===== src/rtl/sensor_timing_pkg.sv =====
// Shared definitions for the sensor timing controller: state encoding,
// counter width and the default timing parameters.
package sensor_timing_pkg;

   localparam int unsigned CNT_W = 16;

   localparam logic [1:0] ST_IDLE = 2'd0;
   localparam logic [1:0] ST_LINE = 2'd1;
   localparam logic [1:0] ST_HBLK = 2'd2;
   localparam logic [1:0] ST_VBLK = 2'd3;

   localparam int unsigned PIX_DIV_MAX_DEF = 32'd4;
   localparam int unsigned LINE_PIX_DEF    = 32'd100;
   localparam int unsigned HBLANK_DEF      = 32'd20;
   localparam int unsigned LINES_DEF       = 32'd20;
   localparam int unsigned VBLANK_DEF      = 32'd4;

endpackage


===== src/rtl/sensor_timing_ctrl_if.sv =====
// Control and timing bundle between the frame sequencer (slave side) and the
// host / pixel data generator (master side).
interface sensor_timing_ctrl_if;
   import sensor_timing_pkg::*;

   logic             start;
   logic             stop;
   logic             continuous;
   logic             pix_tick;
   logic             frame_valid;
   logic             line_valid;
   logic [CNT_W-1:0] pix_idx;
   logic [CNT_W-1:0] line_idx;
   logic             busy;
   logic             frame_done;
   logic [CNT_W-1:0] frame_cnt;

   modport slave (
      input  start, stop, continuous,
      output pix_tick, frame_valid, line_valid, pix_idx, line_idx,
             busy, frame_done, frame_cnt
   );

   modport master (
      output start, stop, continuous,
      input  pix_tick, frame_valid, line_valid, pix_idx, line_idx,
             busy, frame_done, frame_cnt
   );

endinterface


===== src/rtl/sensor_timing_ctrl_pix_tick_div.sv =====
// Pixel-rate divider. enable and clear describe the cycle being entered, so
// pix_tick is a flop output that is high exactly when the count sits at
// DIV_MAX. tick_next exposes the same decision one cycle early.
module pix_tick_div
   import sensor_timing_pkg::*;
#(
   parameter int unsigned DIV_MAX = PIX_DIV_MAX_DEF
) (
   input  logic clk,
   input  logic rst_n,
   input  logic clear,
   input  logic enable,
   output logic pix_tick,
   output logic tick_next
);

   localparam logic [CNT_W-1:0] LAST = CNT_W'(DIV_MAX);

   logic [CNT_W-1:0] cnt_r;
   logic [CNT_W-1:0] cnt_s;
   logic             tick_r;

   // Next divider count: parked at zero when idle or restarted, else 0..DIV_MAX.
   always_comb begin
      cnt_s = 16'd0;
      if (!enable) begin
         cnt_s = 16'd0;
      end else if (clear) begin
         cnt_s = 16'd0;
      end else if (cnt_r == LAST) begin
         cnt_s = 16'd0;
      end else begin
         cnt_s = cnt_r + 16'd1;
      end
   end

   assign tick_next = enable && (cnt_s == LAST);

   // Divider count and registered tick strobe.
   always_ff @(posedge clk or negedge rst_n) begin
      if (!rst_n) begin
         cnt_r  <= 16'd0;
         tick_r <= 1'b0;
      end else begin
         cnt_r  <= cnt_s;
         tick_r <= tick_next;
      end
   end

   assign pix_tick = tick_r;

endmodule


===== src/rtl/sensor_timing_ctrl.sv =====
// Frame/line timing sequencer for an image sensor data path. Walks active
// lines, horizontal blanking and vertical blanking on pixel ticks and reports
// frame completion. All status outputs are flops loaded from next-state values.
module sensor_timing_ctrl
   import sensor_timing_pkg::*;
#(
   parameter int unsigned PIX_DIV_MAX = PIX_DIV_MAX_DEF,
   parameter int unsigned LINE_PIX    = LINE_PIX_DEF,
   parameter int unsigned HBLANK      = HBLANK_DEF,
   parameter int unsigned LINES       = LINES_DEF,
   parameter int unsigned VBLANK      = VBLANK_DEF
) (
   input  logic                 sys_clk,
   input  logic                 sys_rst_n,
   sensor_timing_ctrl_if.slave  bus
);

   localparam logic [CNT_W-1:0] PIX_LAST  = CNT_W'(LINE_PIX - 32'd1);
   localparam logic [CNT_W-1:0] HBLK_LAST = CNT_W'(HBLANK - 32'd1);
   localparam logic [CNT_W-1:0] VPIX_LAST = CNT_W'(LINE_PIX + HBLANK - 32'd1);
   localparam logic [CNT_W-1:0] ROW_LAST  = CNT_W'(LINES - 32'd1);
   localparam logic [CNT_W-1:0] VROW_LAST = CNT_W'(LINES + VBLANK - 32'd1);
   localparam logic             HB_SKIP   = (HBLANK == 32'd0);
   localparam logic             VB_SKIP   = (VBLANK == 32'd0);

   logic [1:0]       state_r, state_s;
   logic [CNT_W-1:0] pix_r, pix_s;
   logic [CNT_W-1:0] line_r, line_s;
   logic [CNT_W-1:0] frame_cnt_r, frame_cnt_s;
   logic             pend_r, pend_s;
   logic             line_valid_r, frame_valid_r, busy_r, frame_done_r;
   logic             tick_s, tick_next_s, done_next_s;
   logic             div_clear_s, div_enable_s;

   // True when a tick in this position is the last tick of the frame; empty
   // blanking regions move the frame end forward into HBLK or LINE.
   function automatic logic frame_last(input logic [1:0] st,
                                       input logic [CNT_W-1:0] pix,
                                       input logic [CNT_W-1:0] row);
      logic last_s;
      last_s = 1'b0;
      case (st)
         ST_LINE: last_s = HB_SKIP && VB_SKIP && (row == ROW_LAST) && (pix == PIX_LAST);
         ST_HBLK: last_s = VB_SKIP && (row == ROW_LAST) && (pix == HBLK_LAST);
         ST_VBLK: last_s = (row == VROW_LAST) && (pix == VPIX_LAST);
         default: last_s = 1'b0;
      endcase
      return last_s;
   endfunction

   pix_tick_div #(.DIV_MAX(PIX_DIV_MAX)) u_div (
      .clk       (sys_clk),
      .rst_n     (sys_rst_n),
      .clear     (div_clear_s),
      .enable    (div_enable_s),
      .pix_tick  (tick_s),
      .tick_next (tick_next_s)
   );

   // Next-state logic: leave IDLE on a clean start, otherwise advance on ticks.
   always_comb begin
      state_s = state_r;
      pix_s   = pix_r;
      line_s  = line_r;
      if (state_r == ST_IDLE) begin
         if (bus.start && !bus.stop) begin
            state_s = ST_LINE;
            pix_s   = 16'd0;
            line_s  = 16'd0;
         end else begin
            state_s = ST_IDLE;
         end
      end else if (tick_s) begin
         if (frame_last(state_r, pix_r, line_r)) begin
            pix_s   = 16'd0;
            line_s  = 16'd0;
            state_s = (bus.continuous && !(pend_r || bus.stop)) ? ST_LINE : ST_IDLE;
         end else begin
            case (state_r)
               ST_LINE: begin
                  if (pix_r == PIX_LAST) begin
                     pix_s = 16'd0;
                     if (HB_SKIP) begin
                        line_s  = line_r + 16'd1;
                        state_s = (line_r == ROW_LAST) ? ST_VBLK : ST_LINE;
                     end else begin
                        state_s = ST_HBLK;
                     end
                  end else begin
                     pix_s = pix_r + 16'd1;
                  end
               end
               ST_HBLK: begin
                  if (pix_r == HBLK_LAST) begin
                     pix_s   = 16'd0;
                     line_s  = line_r + 16'd1;
                     state_s = (line_r == ROW_LAST) ? ST_VBLK : ST_LINE;
                  end else begin
                     pix_s = pix_r + 16'd1;
                  end
               end
               ST_VBLK: begin
                  if (pix_r == VPIX_LAST) begin
                     pix_s  = 16'd0;
                     line_s = line_r + 16'd1;
                  end else begin
                     pix_s = pix_r + 16'd1;
                  end
               end
               default: state_s = ST_IDLE;
            endcase
         end
      end else begin
         state_s = state_r;
      end
   end

   assign div_enable_s = (state_s != ST_IDLE);
   assign div_clear_s  = (state_r == ST_IDLE) && (state_s != ST_IDLE);
   assign done_next_s  = tick_next_s && frame_last(state_s, pix_s, line_s);
   assign frame_cnt_s  = frame_cnt_r + {15'd0, done_next_s};

   // Stop request latches while busy and is dropped whenever IDLE is entered.
   always_comb begin
      pend_s = pend_r;
      if (state_s == ST_IDLE) begin
         pend_s = 1'b0;
      end else if (bus.stop && (state_r != ST_IDLE)) begin
         pend_s = 1'b1;
      end else begin
         pend_s = pend_r;
      end
   end

   // Sequencer state and position counters.
   always_ff @(posedge sys_clk or negedge sys_rst_n) begin
      if (!sys_rst_n) begin
         state_r <= ST_IDLE;
         pix_r   <= 16'd0;
         line_r  <= 16'd0;
         pend_r  <= 1'b0;
      end else begin
         state_r <= state_s;
         pix_r   <= pix_s;
         line_r  <= line_s;
         pend_r  <= pend_s;
      end
   end

   // Registered status outputs, aligned with the state they describe.
   always_ff @(posedge sys_clk or negedge sys_rst_n) begin
      if (!sys_rst_n) begin
         line_valid_r  <= 1'b0;
         frame_valid_r <= 1'b0;
         busy_r        <= 1'b0;
         frame_done_r  <= 1'b0;
         frame_cnt_r   <= 16'd0;
      end else begin
         line_valid_r  <= (state_s == ST_LINE);
         frame_valid_r <= (state_s == ST_LINE) || (state_s == ST_HBLK);
         busy_r        <= (state_s != ST_IDLE);
         frame_done_r  <= done_next_s;
         frame_cnt_r   <= frame_cnt_s;
      end
   end

   assign bus.pix_tick    = tick_s;
   assign bus.frame_valid = frame_valid_r;
   assign bus.line_valid  = line_valid_r;
   assign bus.pix_idx     = pix_r;
   assign bus.line_idx    = line_r;
   assign bus.busy        = busy_r;
   assign bus.frame_done  = frame_done_r;
   assign bus.frame_cnt   = frame_cnt_r;

endmodule


===== src/flat_wrapper.sv =====
// flat-port wrapper written by rule: the top's interface ports become plain ports
module sensor_timing_ctrl_flat import sensor_timing_pkg::*;
#(
   parameter int unsigned PIX_DIV_MAX = PIX_DIV_MAX_DEF,
   parameter int unsigned LINE_PIX    = LINE_PIX_DEF,
   parameter int unsigned HBLANK      = HBLANK_DEF,
   parameter int unsigned LINES       = LINES_DEF,
   parameter int unsigned VBLANK      = VBLANK_DEF
)
  (sys_clk, sys_rst_n, bus_start, bus_stop, bus_continuous, bus_pix_tick, bus_frame_valid, bus_line_valid, bus_pix_idx, bus_line_idx, bus_busy, bus_frame_done, bus_frame_cnt);
  sensor_timing_ctrl_if bus_i ();
  input  logic sys_clk;
  input  logic sys_rst_n;
  input wire logic [$bits(bus_i.start)-1:0] bus_start;
  input wire logic [$bits(bus_i.stop)-1:0] bus_stop;
  input wire logic [$bits(bus_i.continuous)-1:0] bus_continuous;
  output wire logic [$bits(bus_i.pix_tick)-1:0] bus_pix_tick;
  output wire logic [$bits(bus_i.frame_valid)-1:0] bus_frame_valid;
  output wire logic [$bits(bus_i.line_valid)-1:0] bus_line_valid;
  output wire logic [$bits(bus_i.pix_idx)-1:0] bus_pix_idx;
  output wire logic [$bits(bus_i.line_idx)-1:0] bus_line_idx;
  output wire logic [$bits(bus_i.busy)-1:0] bus_busy;
  output wire logic [$bits(bus_i.frame_done)-1:0] bus_frame_done;
  output wire logic [$bits(bus_i.frame_cnt)-1:0] bus_frame_cnt;
  assign bus_i.start = bus_start;
  assign bus_i.stop = bus_stop;
  assign bus_i.continuous = bus_continuous;
  assign bus_pix_tick = bus_i.pix_tick;
  assign bus_frame_valid = bus_i.frame_valid;
  assign bus_line_valid = bus_i.line_valid;
  assign bus_pix_idx = bus_i.pix_idx;
  assign bus_line_idx = bus_i.line_idx;
  assign bus_busy = bus_i.busy;
  assign bus_frame_done = bus_i.frame_done;
  assign bus_frame_cnt = bus_i.frame_cnt;
  sensor_timing_ctrl #(.PIX_DIV_MAX(PIX_DIV_MAX), .LINE_PIX(LINE_PIX), .HBLANK(HBLANK), .LINES(LINES), .VBLANK(VBLANK)) u_core (.sys_clk(sys_clk), .sys_rst_n(sys_rst_n), .bus(bus_i));
endmodule

===== config.mk =====
export PLATFORM = asap7
export DESIGN_NAME = sensor_timing_ctrl_flat
export DESIGN_NICKNAME = d
export VERILOG_FILES = /design/src/rtl/sensor_timing_pkg.sv /design/src/rtl/sensor_timing_ctrl_if.sv /design/src/rtl/sensor_timing_ctrl_pix_tick_div.sv /design/src/rtl/sensor_timing_ctrl.sv /design/src/flat_wrapper.sv
export SDC_FILE = /design/constraint.sdc
export NUM_CORES = 1
export LEC_CHECK = 0
export BUFFER_PORTS_ARGS = -buffer_cell BUFx2_ASAP7_75t_R
export CAP_MARGIN = 5
export CORE_MARGIN = 0.5
export CORE_UTILIZATION = 30
export CORNER = WC
export DETAILED_ROUTE_END_ITERATION = 8
export SLEW_MARGIN = 20
export SYNTH_ARGS = -nofsm -noshare
export SYNTH_HDL_FRONTEND = slang
export SYNTH_SLANG_ARGS = --single-unit

===== constraint.sdc =====
# times in ps, capacitances in fF
create_clock -name sys_clk -period 830 [get_ports sys_clk]
set_input_delay 124.5 -clock sys_clk [delete_from_list [all_inputs] [get_ports sys_clk]]
set_output_delay 124.5 -clock sys_clk [all_outputs]
set_load 1 [all_outputs]

==> impl_metrics.toml, run 1 <==
[outcome]
status = "complete, no violations"

[yosys]
ys_warn_count = 1
synth-simple-area-share = 0.298
synthArstFlopShare = 1.00
synth-seq-cells = 72
synth-compound-area-share = 0.201
synthTopCellsByArea = "DFFASRHQNx1 35%, INVx1 5.1%, AND3x1 4.3%, OR3x1 4.3%, AO21x1 3.5%"
synth_top_area_frac = 0.351
syn_inst = 591
synth_comb_area_leader = "simple AND/OR/NAND/NOR gates"
syn-cell-area_um2 = 77.7
synth-xor-area-share = 0.0518
yosysTopAreaCell = "DFFASRHQNx1"
synth_cell_type_count = 42
yosysSeqAreaShare = 0.351
synth_top_flop_cell = "DFFASRHQNx1"
synthAdderAreaFrac = 0
avgSynthCellArea_um2 = 0.131

[floorplan]
num_rows = 59
io_pins = 58
core_um2 = 255
initial_core_util = 0.304
die_h_um = 17.1
die_w_um = 17.1
die_area_um2 = 292

[detailed_routing]
first_pass_iters = 4
ant_nets = 0
num_vias = 6140
wl_um = 1870
dr.first_iter.drc_count = 115
drc = 0
wl_per_cell_um = 2.19
viasPerCell = 7.20

[clock_tree]
post_cts_resized = 0
cts-root-buf = "BUFx4"
clock_path_buffers = 2
clkTransAtPathRegs_ps = 39
cts_tree = "done"
h-tree-depth = 3
cts_setup_buffers = 0
clkSinkCount = 72
clk-insertion-delay-late_ps = 95
numCtsBuffers = 9
cts-hold-fix-buffers = 0

[sta]
hold_viol_final = 0
holdWs_ps = 18.8
clock-skew-final_ps = 6.83
rsz0062_at_grt = "no"
worstMarginPinSlew_ps = 195
setup_tns_ps = 0
drv_slew = 0
max-slew-margin-rel = 0.392
setup_viol = 0
fmax_ghz = 1.31
fin_crit_ps = 762
period_share = 0.918

[global_routing]
gr-usage-m3 = 0.161
grtUsagem4 = 0.0188
grt_pass1_vias = 5507
grt_pass1_wl_um = 2920
use_m2 = 0.194
grt_max_degree = 47
top_usage_layer = "M2"
track_usage = 0.0797
grt-ovfl-total = 0

[worst_setup_path]
critPathLaunchType = "flop"
cp_data_required_time_ps = 895
path_max_fanout = 17
timing.rr.start = "u_core.bus.pix_idx[4]"
rrSetupSlack_ps = 68
crit_arrival_ps = 827
reg2reg_depth = 9
setup.worst_path.end_class = "flop"
critical_path_class = "flop to flop"
r2r_end = "u_core.bus.frame_cnt[9]"

[power_and_ir_drop]
irDropWorstVdd_mv = 0.890
leakage_nw = 992
power_mw = 0.258
powerDensity_mw_per_mm2 = 2870

[final_layout]
final_common_cell = "BUFx2"
fin_util = 0.351
area_growth_pct = 15.4
diodes = 0
drive_gt1_frac = 0.291
layout_common_cells = "96 x BUFx2, 90 x INVx1, 72 x DFFASRHQNx1, 72 x TIEHIx1"
fin_nets = 735

[place]
io_buffers = 57
dp_hpwl_um = 1430
gp_congestion = 0.587

[hold_path]
hold_class = "input port to async pin"

[flow_run]
maxCapViolCount = 0
cell type report:
class	count	area, um2
Clock inverter	6	0.539
Multi-Input combinational cell	387	42.8
Sequential cell	72	27.3
Tie cell	72	3.15
Inverter	90	3.94
Clock buffer	10	0.991
Fill cell	1303	166
Timing Repair Buffer	98	7.54
Tap cell	118	3.44
per-layer routing:
layer	up-vias	wire [um]
M2	3417	743
M4	55	160
M5	2	34
M6	0	1
M1	2277	-
M7	-	0
M3	389	928
metrics by stage:
step,std cells,setup WS (ps),cell area [um2]
after floorplan,662,99.2,80.8
after global placement,835,80.5,87.6
after detailed placement,835,77.7,87.6
after CTS,851,74.4,89.1
after global routing,853,46.4,89.7
final,853,67.7,89.7
cell usage after synthesis, types with 2 or more instances:
cell type,count
INVx1,90
DFFASRHQNx1,72
AND3x1,38
OR3x1,38
AO21x1,31
BUFx2,28
NAND2x1,26
AND4x1,25
AND2x2,22
NOR2x1,22
OA21x2,20
AND5x1,18
OR2x2,17
AOI21x1,15
OR4x1,15
XNOR2x1,12
OAI21x1,11
XNOR2x2,10
OR5x1,9
BUFx6f,8
AO22x1,6
AO31x2,6
AO32x1,5
BUFx3,5
OA211x2,5
OA31x2,4
AO211x2,3
AO221x1,3
AO33x2,3
NAND3x1,3
NOR3x1,3
AND5x2,2
AOI211x1,2
AOI221x1,2
OA22x2,2
OA33x2,2
OAI22x1,2
XOR2x2,2
flip-flops by register name, indices dropped and copies added, names as in the netlist:
register                cells
u_core.bus.frame_cnt       16
u_core.bus.line_idx        16
u_core.bus.pix_idx         16
u_core.u_div.cnt_r         16
u_core.state_r              2
u_core.bus.busy             1
u_core.bus.frame_done       1
u_core.bus.frame_valid      1
u_core.bus.line_valid       1
u_core.pend_r               1
u_core.u_div.pix_tick       1
worst max-delay path, cell delays in order, from the launching register on:
cell and delay [ps]:
DFFASRHQNx1 144, OR4x1 86, OR3x1 55, OA33x2 93
OR3x1 56, AOI22x1 29, AND3x1 50, AND5x2 99
AND5x1 79, XNOR2x1 35
worst max path at each step:
stage / from / end / slack [ps] / cells past startpoint
2_1_floorplan: u_core.u_div.cnt_r[5] / u_core.bus.frame_cnt[14] / 99 / 12
3_3_place_gp: u_core.bus.pix_idx[4] / u_core.bus.frame_cnt[9] / 81 / 9
3_5_place_dp: u_core.u_div.cnt_r[6] / u_core.bus.frame_cnt[14] / 78 / 9
4_1_cts: u_core.u_div.cnt_r[6] / u_core.bus.frame_cnt[14] / 74 / 9
5_1_grt: u_core.state_r[1] / u_core.bus.frame_cnt[9] / 46 / 9
6_report: u_core.bus.pix_idx[4] / u_core.bus.frame_cnt[9] / 68 / 9
kinds of logic (layout without fill, tap and decap cells):
group | count (synthesis) | after routing
AO/OA/AOI/OAI | 124 | 124
other | 1 | 72
buffers and inverters | 131 | 204
AND/OR/NAND/NOR | 239 | 239
XOR/XNOR | 24 | 24
flip-flops | 72 | 72
report_power, final:
part | switching [mW] | internal [mW] | total, mW
Clock | 0.0321 | 0.0194 | 0.0515
Sequential | 0.0131 | 0.0728 | 0.0860
Combinational | 0.0635 | 0.0559 | 0.120
(Power assumes the default switching activity.)
==> inputs of run 2 (changes only) <==
==> constraint.sdc (replaced) <==
# times in ps, capacitances in fF
create_clock -name sys_clk -period 620 [get_ports sys_clk]
set_input_delay 93 -clock sys_clk [delete_from_list [all_inputs] [get_ports sys_clk]]
set_output_delay 93 -clock sys_clk [all_outputs]
set_load 1 [all_outputs]
==> impl_metrics.toml, run 2 (synthesis gave the netlist of run 1 again) <==
[detailed_routing]
wl_m2_um = 811
wl_um = 2060
first_pass_iters = 4
ant_nets = 0
viasPerCell = 6.63
drc = 0
wl_m3_um = 1050
wl_m4_um = 174
num_vias = 6905
dr.first_iter.drc_count = 150
wl_per_cell_um = 1.98

[sta]
max-slew-margin-rel = 0.681
fmax_ghz = 1.45
holdWs_ps = 12.0
clock-skew-final_ps = 8.18
drv_slew = 0
hold_viol_final = 0
rsz0062_at_grt = "yes"
period_share = 1.11
fin_crit_ps = 689
setup_ws_ps = -68.7
worstMarginPinSlew_ps = 102
setup_tns_ps = -992
setup_viol = 17

[worst_setup_path]
reg2reg_depth = 11
rrSetupSlack_ps = -69
cp_data_required_time_ps = 690
critPathLaunchType = "flop"
crit_arrival_ps = 759
critical_path_class = "flop to flop"
path_max_fanout = 5
setup.worst_path.end_class = "flop"

[clock_tree]
numCtsBuffers = 9
h-tree-depth = 3
clock_path_buffers = 2
cts_tree = "done"
clk-insertion-delay-late_ps = 98
clkTransAtPathRegs_ps = 38
clkSinkCount = 72
cts-root-buf = "BUFx4"

[global_routing]
track_usage = 0.0879
grt_max_degree = 49
grt_pass1_vias = 6368
grt-ovfl-total = 0
grt_pass1_wl_um = 3220

[floorplan]
die_w_um = 17.1
initial_core_util = 0.304
die_area_um2 = 292
core_um2 = 255
die_h_um = 17.1
io_pins = 58
num_rows = 59

[final_layout]
fin_util = 0.419
diodes = 0
layout_common_cells = "231 x BUFx2, 90 x INVx1, 72 x DFFASRHQNx1, 72 x TIEHIx1"
fin_area_um2 = 107
area_growth_pct = 37.8
fin_nets = 923
final_common_cell = "BUFx2"
drive_gt1_frac = 0.451

[power_and_ir_drop]
powerDensity_mw_per_mm2 = 3710
irDropWorstVdd_mv = 1.50
power_mw = 0.398
leakage_nw = 1390

[hold_path]
hold_class = "input port to async pin"

[place]
dp_hpwl_um = 1570
place_area_um2 = 100
io_buffers = 57
gp_congestion = 0.604

[outcome]
violations = "negative setup slack"
status = "finished, violations left"

[flow_run]
maxCapViolCount = 0
run 2: changes by cell type in the layout (fill, tap and decap cells not counted), sizes merged:
| cell | before | now |
|---|---|---|
| BUF | 108 | 293 |
| CKINVDC | 0 | 2 |
| AND5 | 20 | 22 |
| OA33 | 2 | 3 |
| INV | 96 | 94 |
run 2: worst paths after layout:
kind                                             to                      from
setup / recovery            u_core.bus.frame_cnt[5]     u_core.bus.pix_idx[5]
hold / removal               u_core.u_div.cnt_r[13]                 sys_rst_n
setup reg to reg            u_core.bus.frame_cnt[5]     u_core.bus.pix_idx[5]
hold reg to reg            u_core.bus.frame_cnt[15]  u_core.bus.frame_cnt[15]
min in group sys_clk                  u_core.pend_r                  bus_stop
max in group asynchronous    u_core.bus.line_idx[5]                 sys_rst_n
run 2: cell type report:
| cell class | instances | area, um2 |
|---|---|---|
| inverters | 90 | 3.94 |
| multi-input cells | 390 | 44.7 |
| well taps | 118 | 3.44 |
| clock buffers | 10 | 1.12 |
| clock inverters | 6 | 1.01 |
| fillers | 1334 | 148 |
| flip-flops and latches | 72 | 27.3 |
| tie cells | 72 | 3.15 |
| repair buffers | 283 | 22.4 |
run 2: critical path: stages (launching register included):
cell	delay [ps]
DFFASRHQNx1	117
OR4x1	81
OR5x1	103
BUFx3	44
OR3x1	41
OA21x2	31
OA221x2	41
AND5x2	56
AND5x2	47
BUFx3	30
AND2x4	26
XNOR2x2	42
run 2: stage by stage:
step | instances | worst slack [ps]
2_1_floorplan | 662 | -93.4
3_3_place_gp | 995 | -100
3_5_place_dp | 995 | -98.1
4_1_cts | 1036 | -68.3
5_1_grt | 1041 | -79.8
6_report | 1041 | -68.7
run 2: where the power goes:
group          internal, mW  switching, mW  total (mW)
clock network        0.0306         0.0441      0.0747
logic                 0.108          0.107       0.216
registers            0.0974        0.00923       0.107
total                 0.236          0.160       0.398
run 2: metal layers:
metal / share of wire / GRT usage
M2: 0.39 / 0.208
M7: 0 / 0
M4: 0.084 / 0.0201
M5: 0.014 / 0.0150
M6: 0 / 0
M3: 0.51 / 0.183
run 2: timing repair:
| item | CTS | global route |
|---|---|---|
| endpoints found under the setup margin | 18 | 17 |
| pin swaps | 30 | 13 |
| setup buffers | 22 | 2 |
| hold endpoints to repair | 0 | 12 |
| gates cloned | 3 | 0 |
| gates resized for setup | 20 | 4 |
| hold buffers | 0 | 1 |
==> inputs of run 3 (changes only) <==
--- a/config.mk
+++ b/config.mk
@@ -11,6 +11,7 @@
 export CORE_UTILIZATION = 30
 export CORNER = WC
 export DETAILED_ROUTE_END_ITERATION = 8
+export REMOVE_ABC_BUFFERS = 1
 export SLEW_MARGIN = 20
 export SYNTH_ARGS = -nofsm -noshare
 export SYNTH_HDL_FRONTEND = slang
==> impl_metrics.toml, run 3 (synthesis gave the netlist of run 1 again) <==
[outcome]
status = "finished, violations left"
violations = "negative setup slack"

[floorplan]
die_w_um = 17.1
num_rows = 59
die_h_um = 17.1
die_area_um2 = 292
initial_core_util = 0.304
core_um2 = 255
io_pins = 58

[sta]
hold_viol_final = 0
setup_tns_ps = -1075
rsz0062_at_grt = "yes"
max-slew-margin-rel = 0.351
period_share = 1.12
worstMarginPinSlew_ps = 208
setup_ws_ps = -72.3
drv_slew = 0
fmax_ghz = 1.44
setup_viol = 17
fin_crit_ps = 692
clock-skew-final_ps = 7.19
holdWs_ps = 26.5

[clock_tree]
h-tree-depth = 3
numCtsBuffers = 9
clkSinkCount = 72
clk-insertion-delay-late_ps = 97
cts_tree = "done"
cts-root-buf = "BUFx4"
clkTransAtPathRegs_ps = 38
clock_path_buffers = 2

[place]
io_buffers = 57
gp_congestion = 0.587
post-place-cells = 998
place_area_um2 = 101
dp_hpwl_um = 1590

[detailed_routing]
viasPerCell = 6.71
ant_nets = 0
wl_per_cell_um = 2.02
num_vias = 6929
first_pass_iters = 4
dr.first_iter.drc_count = 183
wl_um = 2090
drc = 0

[power_and_ir_drop]
leakage_nw = 1360
powerDensity_mw_per_mm2 = 3790
irDropWorstVdd_mv = 1.60

[final_layout]
fin_area_um2 = 106
area_growth_pct = 36.1
fin_nets = 914
drive_gt1_frac = 0.446
final_common_cell = "BUFx2"
fin_cells = 1032
layout_common_cells = "219 x BUFx2, 90 x INVx1, 72 x DFFASRHQNx1, 72 x TIEHIx1, 43 x BUFx3"
diodes = 0

[worst_setup_path]
cpLargestDelayFamily = "simple AND/OR/NAND/NOR gates"
reg2reg_depth = 10
rrSetupSlack_ps = -72
setup.worst_path.end_class = "flop"
critPathBufInv = 1
crit_path_top_delay_cell = "DFFASRHQNx1"
timing.rr.start = "u_core.bus.pix_idx[4]"
cpPeakStageDelay_ps = 119
crit_chain = "OR4x1, OR3x1, OA33x2, BUFx6f, OR5x1, AO22x2, AND4x2, AND5x2, AND2x2, XNOR2x2"
critical_path_class = "flop to flop"
crit_arrival_ps = 761
path_max_fanout = 8
critPathLaunchType = "flop"
cp_num_cells = 10
cp_data_required_time_ps = 689
r2r_end = "u_core.bus.frame_cnt[0]"

[global_routing]
track_usage = 0.0889
grt_pass1_vias = 6236
grt_pass1_wl_um = 3230
grt_max_degree = 43
grt-ovfl-total = 0

[hold_path]
hold_class = "input port to async pin"

[flow_run]
maxCapViolCount = 0
[run 3: cell types whose count changed in the layout (fill, tap and decap cells not counted), sizes merged]
| cell | before | now |
|---|---|---|
| CKINVDC | 2 | 0 |
| BUF | 293 | 286 |
| OA33 | 3 | 2 |
| INV | 94 | 95 |
[run 3: final cells by class]
cell class	instances	area (um2)
Timing Repair Buffer	275	21.7
Sequential cell	72	27.3
Multi-Input combinational cell	389	44.6
Tie cell	72	3.15
Clock inverter	5	0.481
Clock buffer	11	1.20
Inverter	90	3.94
Fill cell	1350	150
Tap cell	118	3.44
[run 3: power by group]
part / internal (mW) / total [mW] / switching [mW]
clock: 0.0307 / 0.0750 / 0.0442
sequential: 0.0974 / 0.107 / 0.00928
combinational: 0.111 / 0.219 / 0.107
[run 3: routing by layer]
metal  up-vias  routed length (um)  track usage
M6           0                   0            0
M5           0                  39       0.0188
M2        3841                 842        0.220
M7           -                   0            0
M3         405                1040        0.179
M1        2641                   -            -
M4          42                 168       0.0152
[run 3: worst max path at each step]
stage | endpoint | start
6_report | u_core.bus.frame_cnt[0] | u_core.bus.pix_idx[4]
3_5_place_dp | u_core.bus.frame_cnt[9] | u_core.state_r[0]
2_1_floorplan | u_core.bus.frame_cnt[9] | u_core.state_r[1]
4_1_cts | u_core.bus.frame_cnt[5] | u_core.bus.pix_idx[0]
5_1_grt | u_core.bus.frame_cnt[0] | u_core.bus.pix_idx[4]
3_3_place_gp | u_core.bus.frame_cnt[9] | u_core.state_r[0]
[run 3: what timing repair did]
item | in CTS | in global routing
resized for setup | 22 | 8
endpoints found under the setup margin | 17 | 17
setup buffers | 12 | 3
pin swaps | 25 | 17
gates cloned | 3 | 0
hold buffers | 0 | 0
[run 3: per-stage QoR]
step	power [mW]	setup WS, ps	utilization
2_1_floorplan	0.232	-186	-
3_3_place_gp	0.316	-103	0.394
3_5_place_dp	0.316	-98.2	0.394
4_1_cts	0.398	-69.7	0.411
5_1_grt	0.417	-85.1	0.414
6_report	0.401	-72.3	0.414
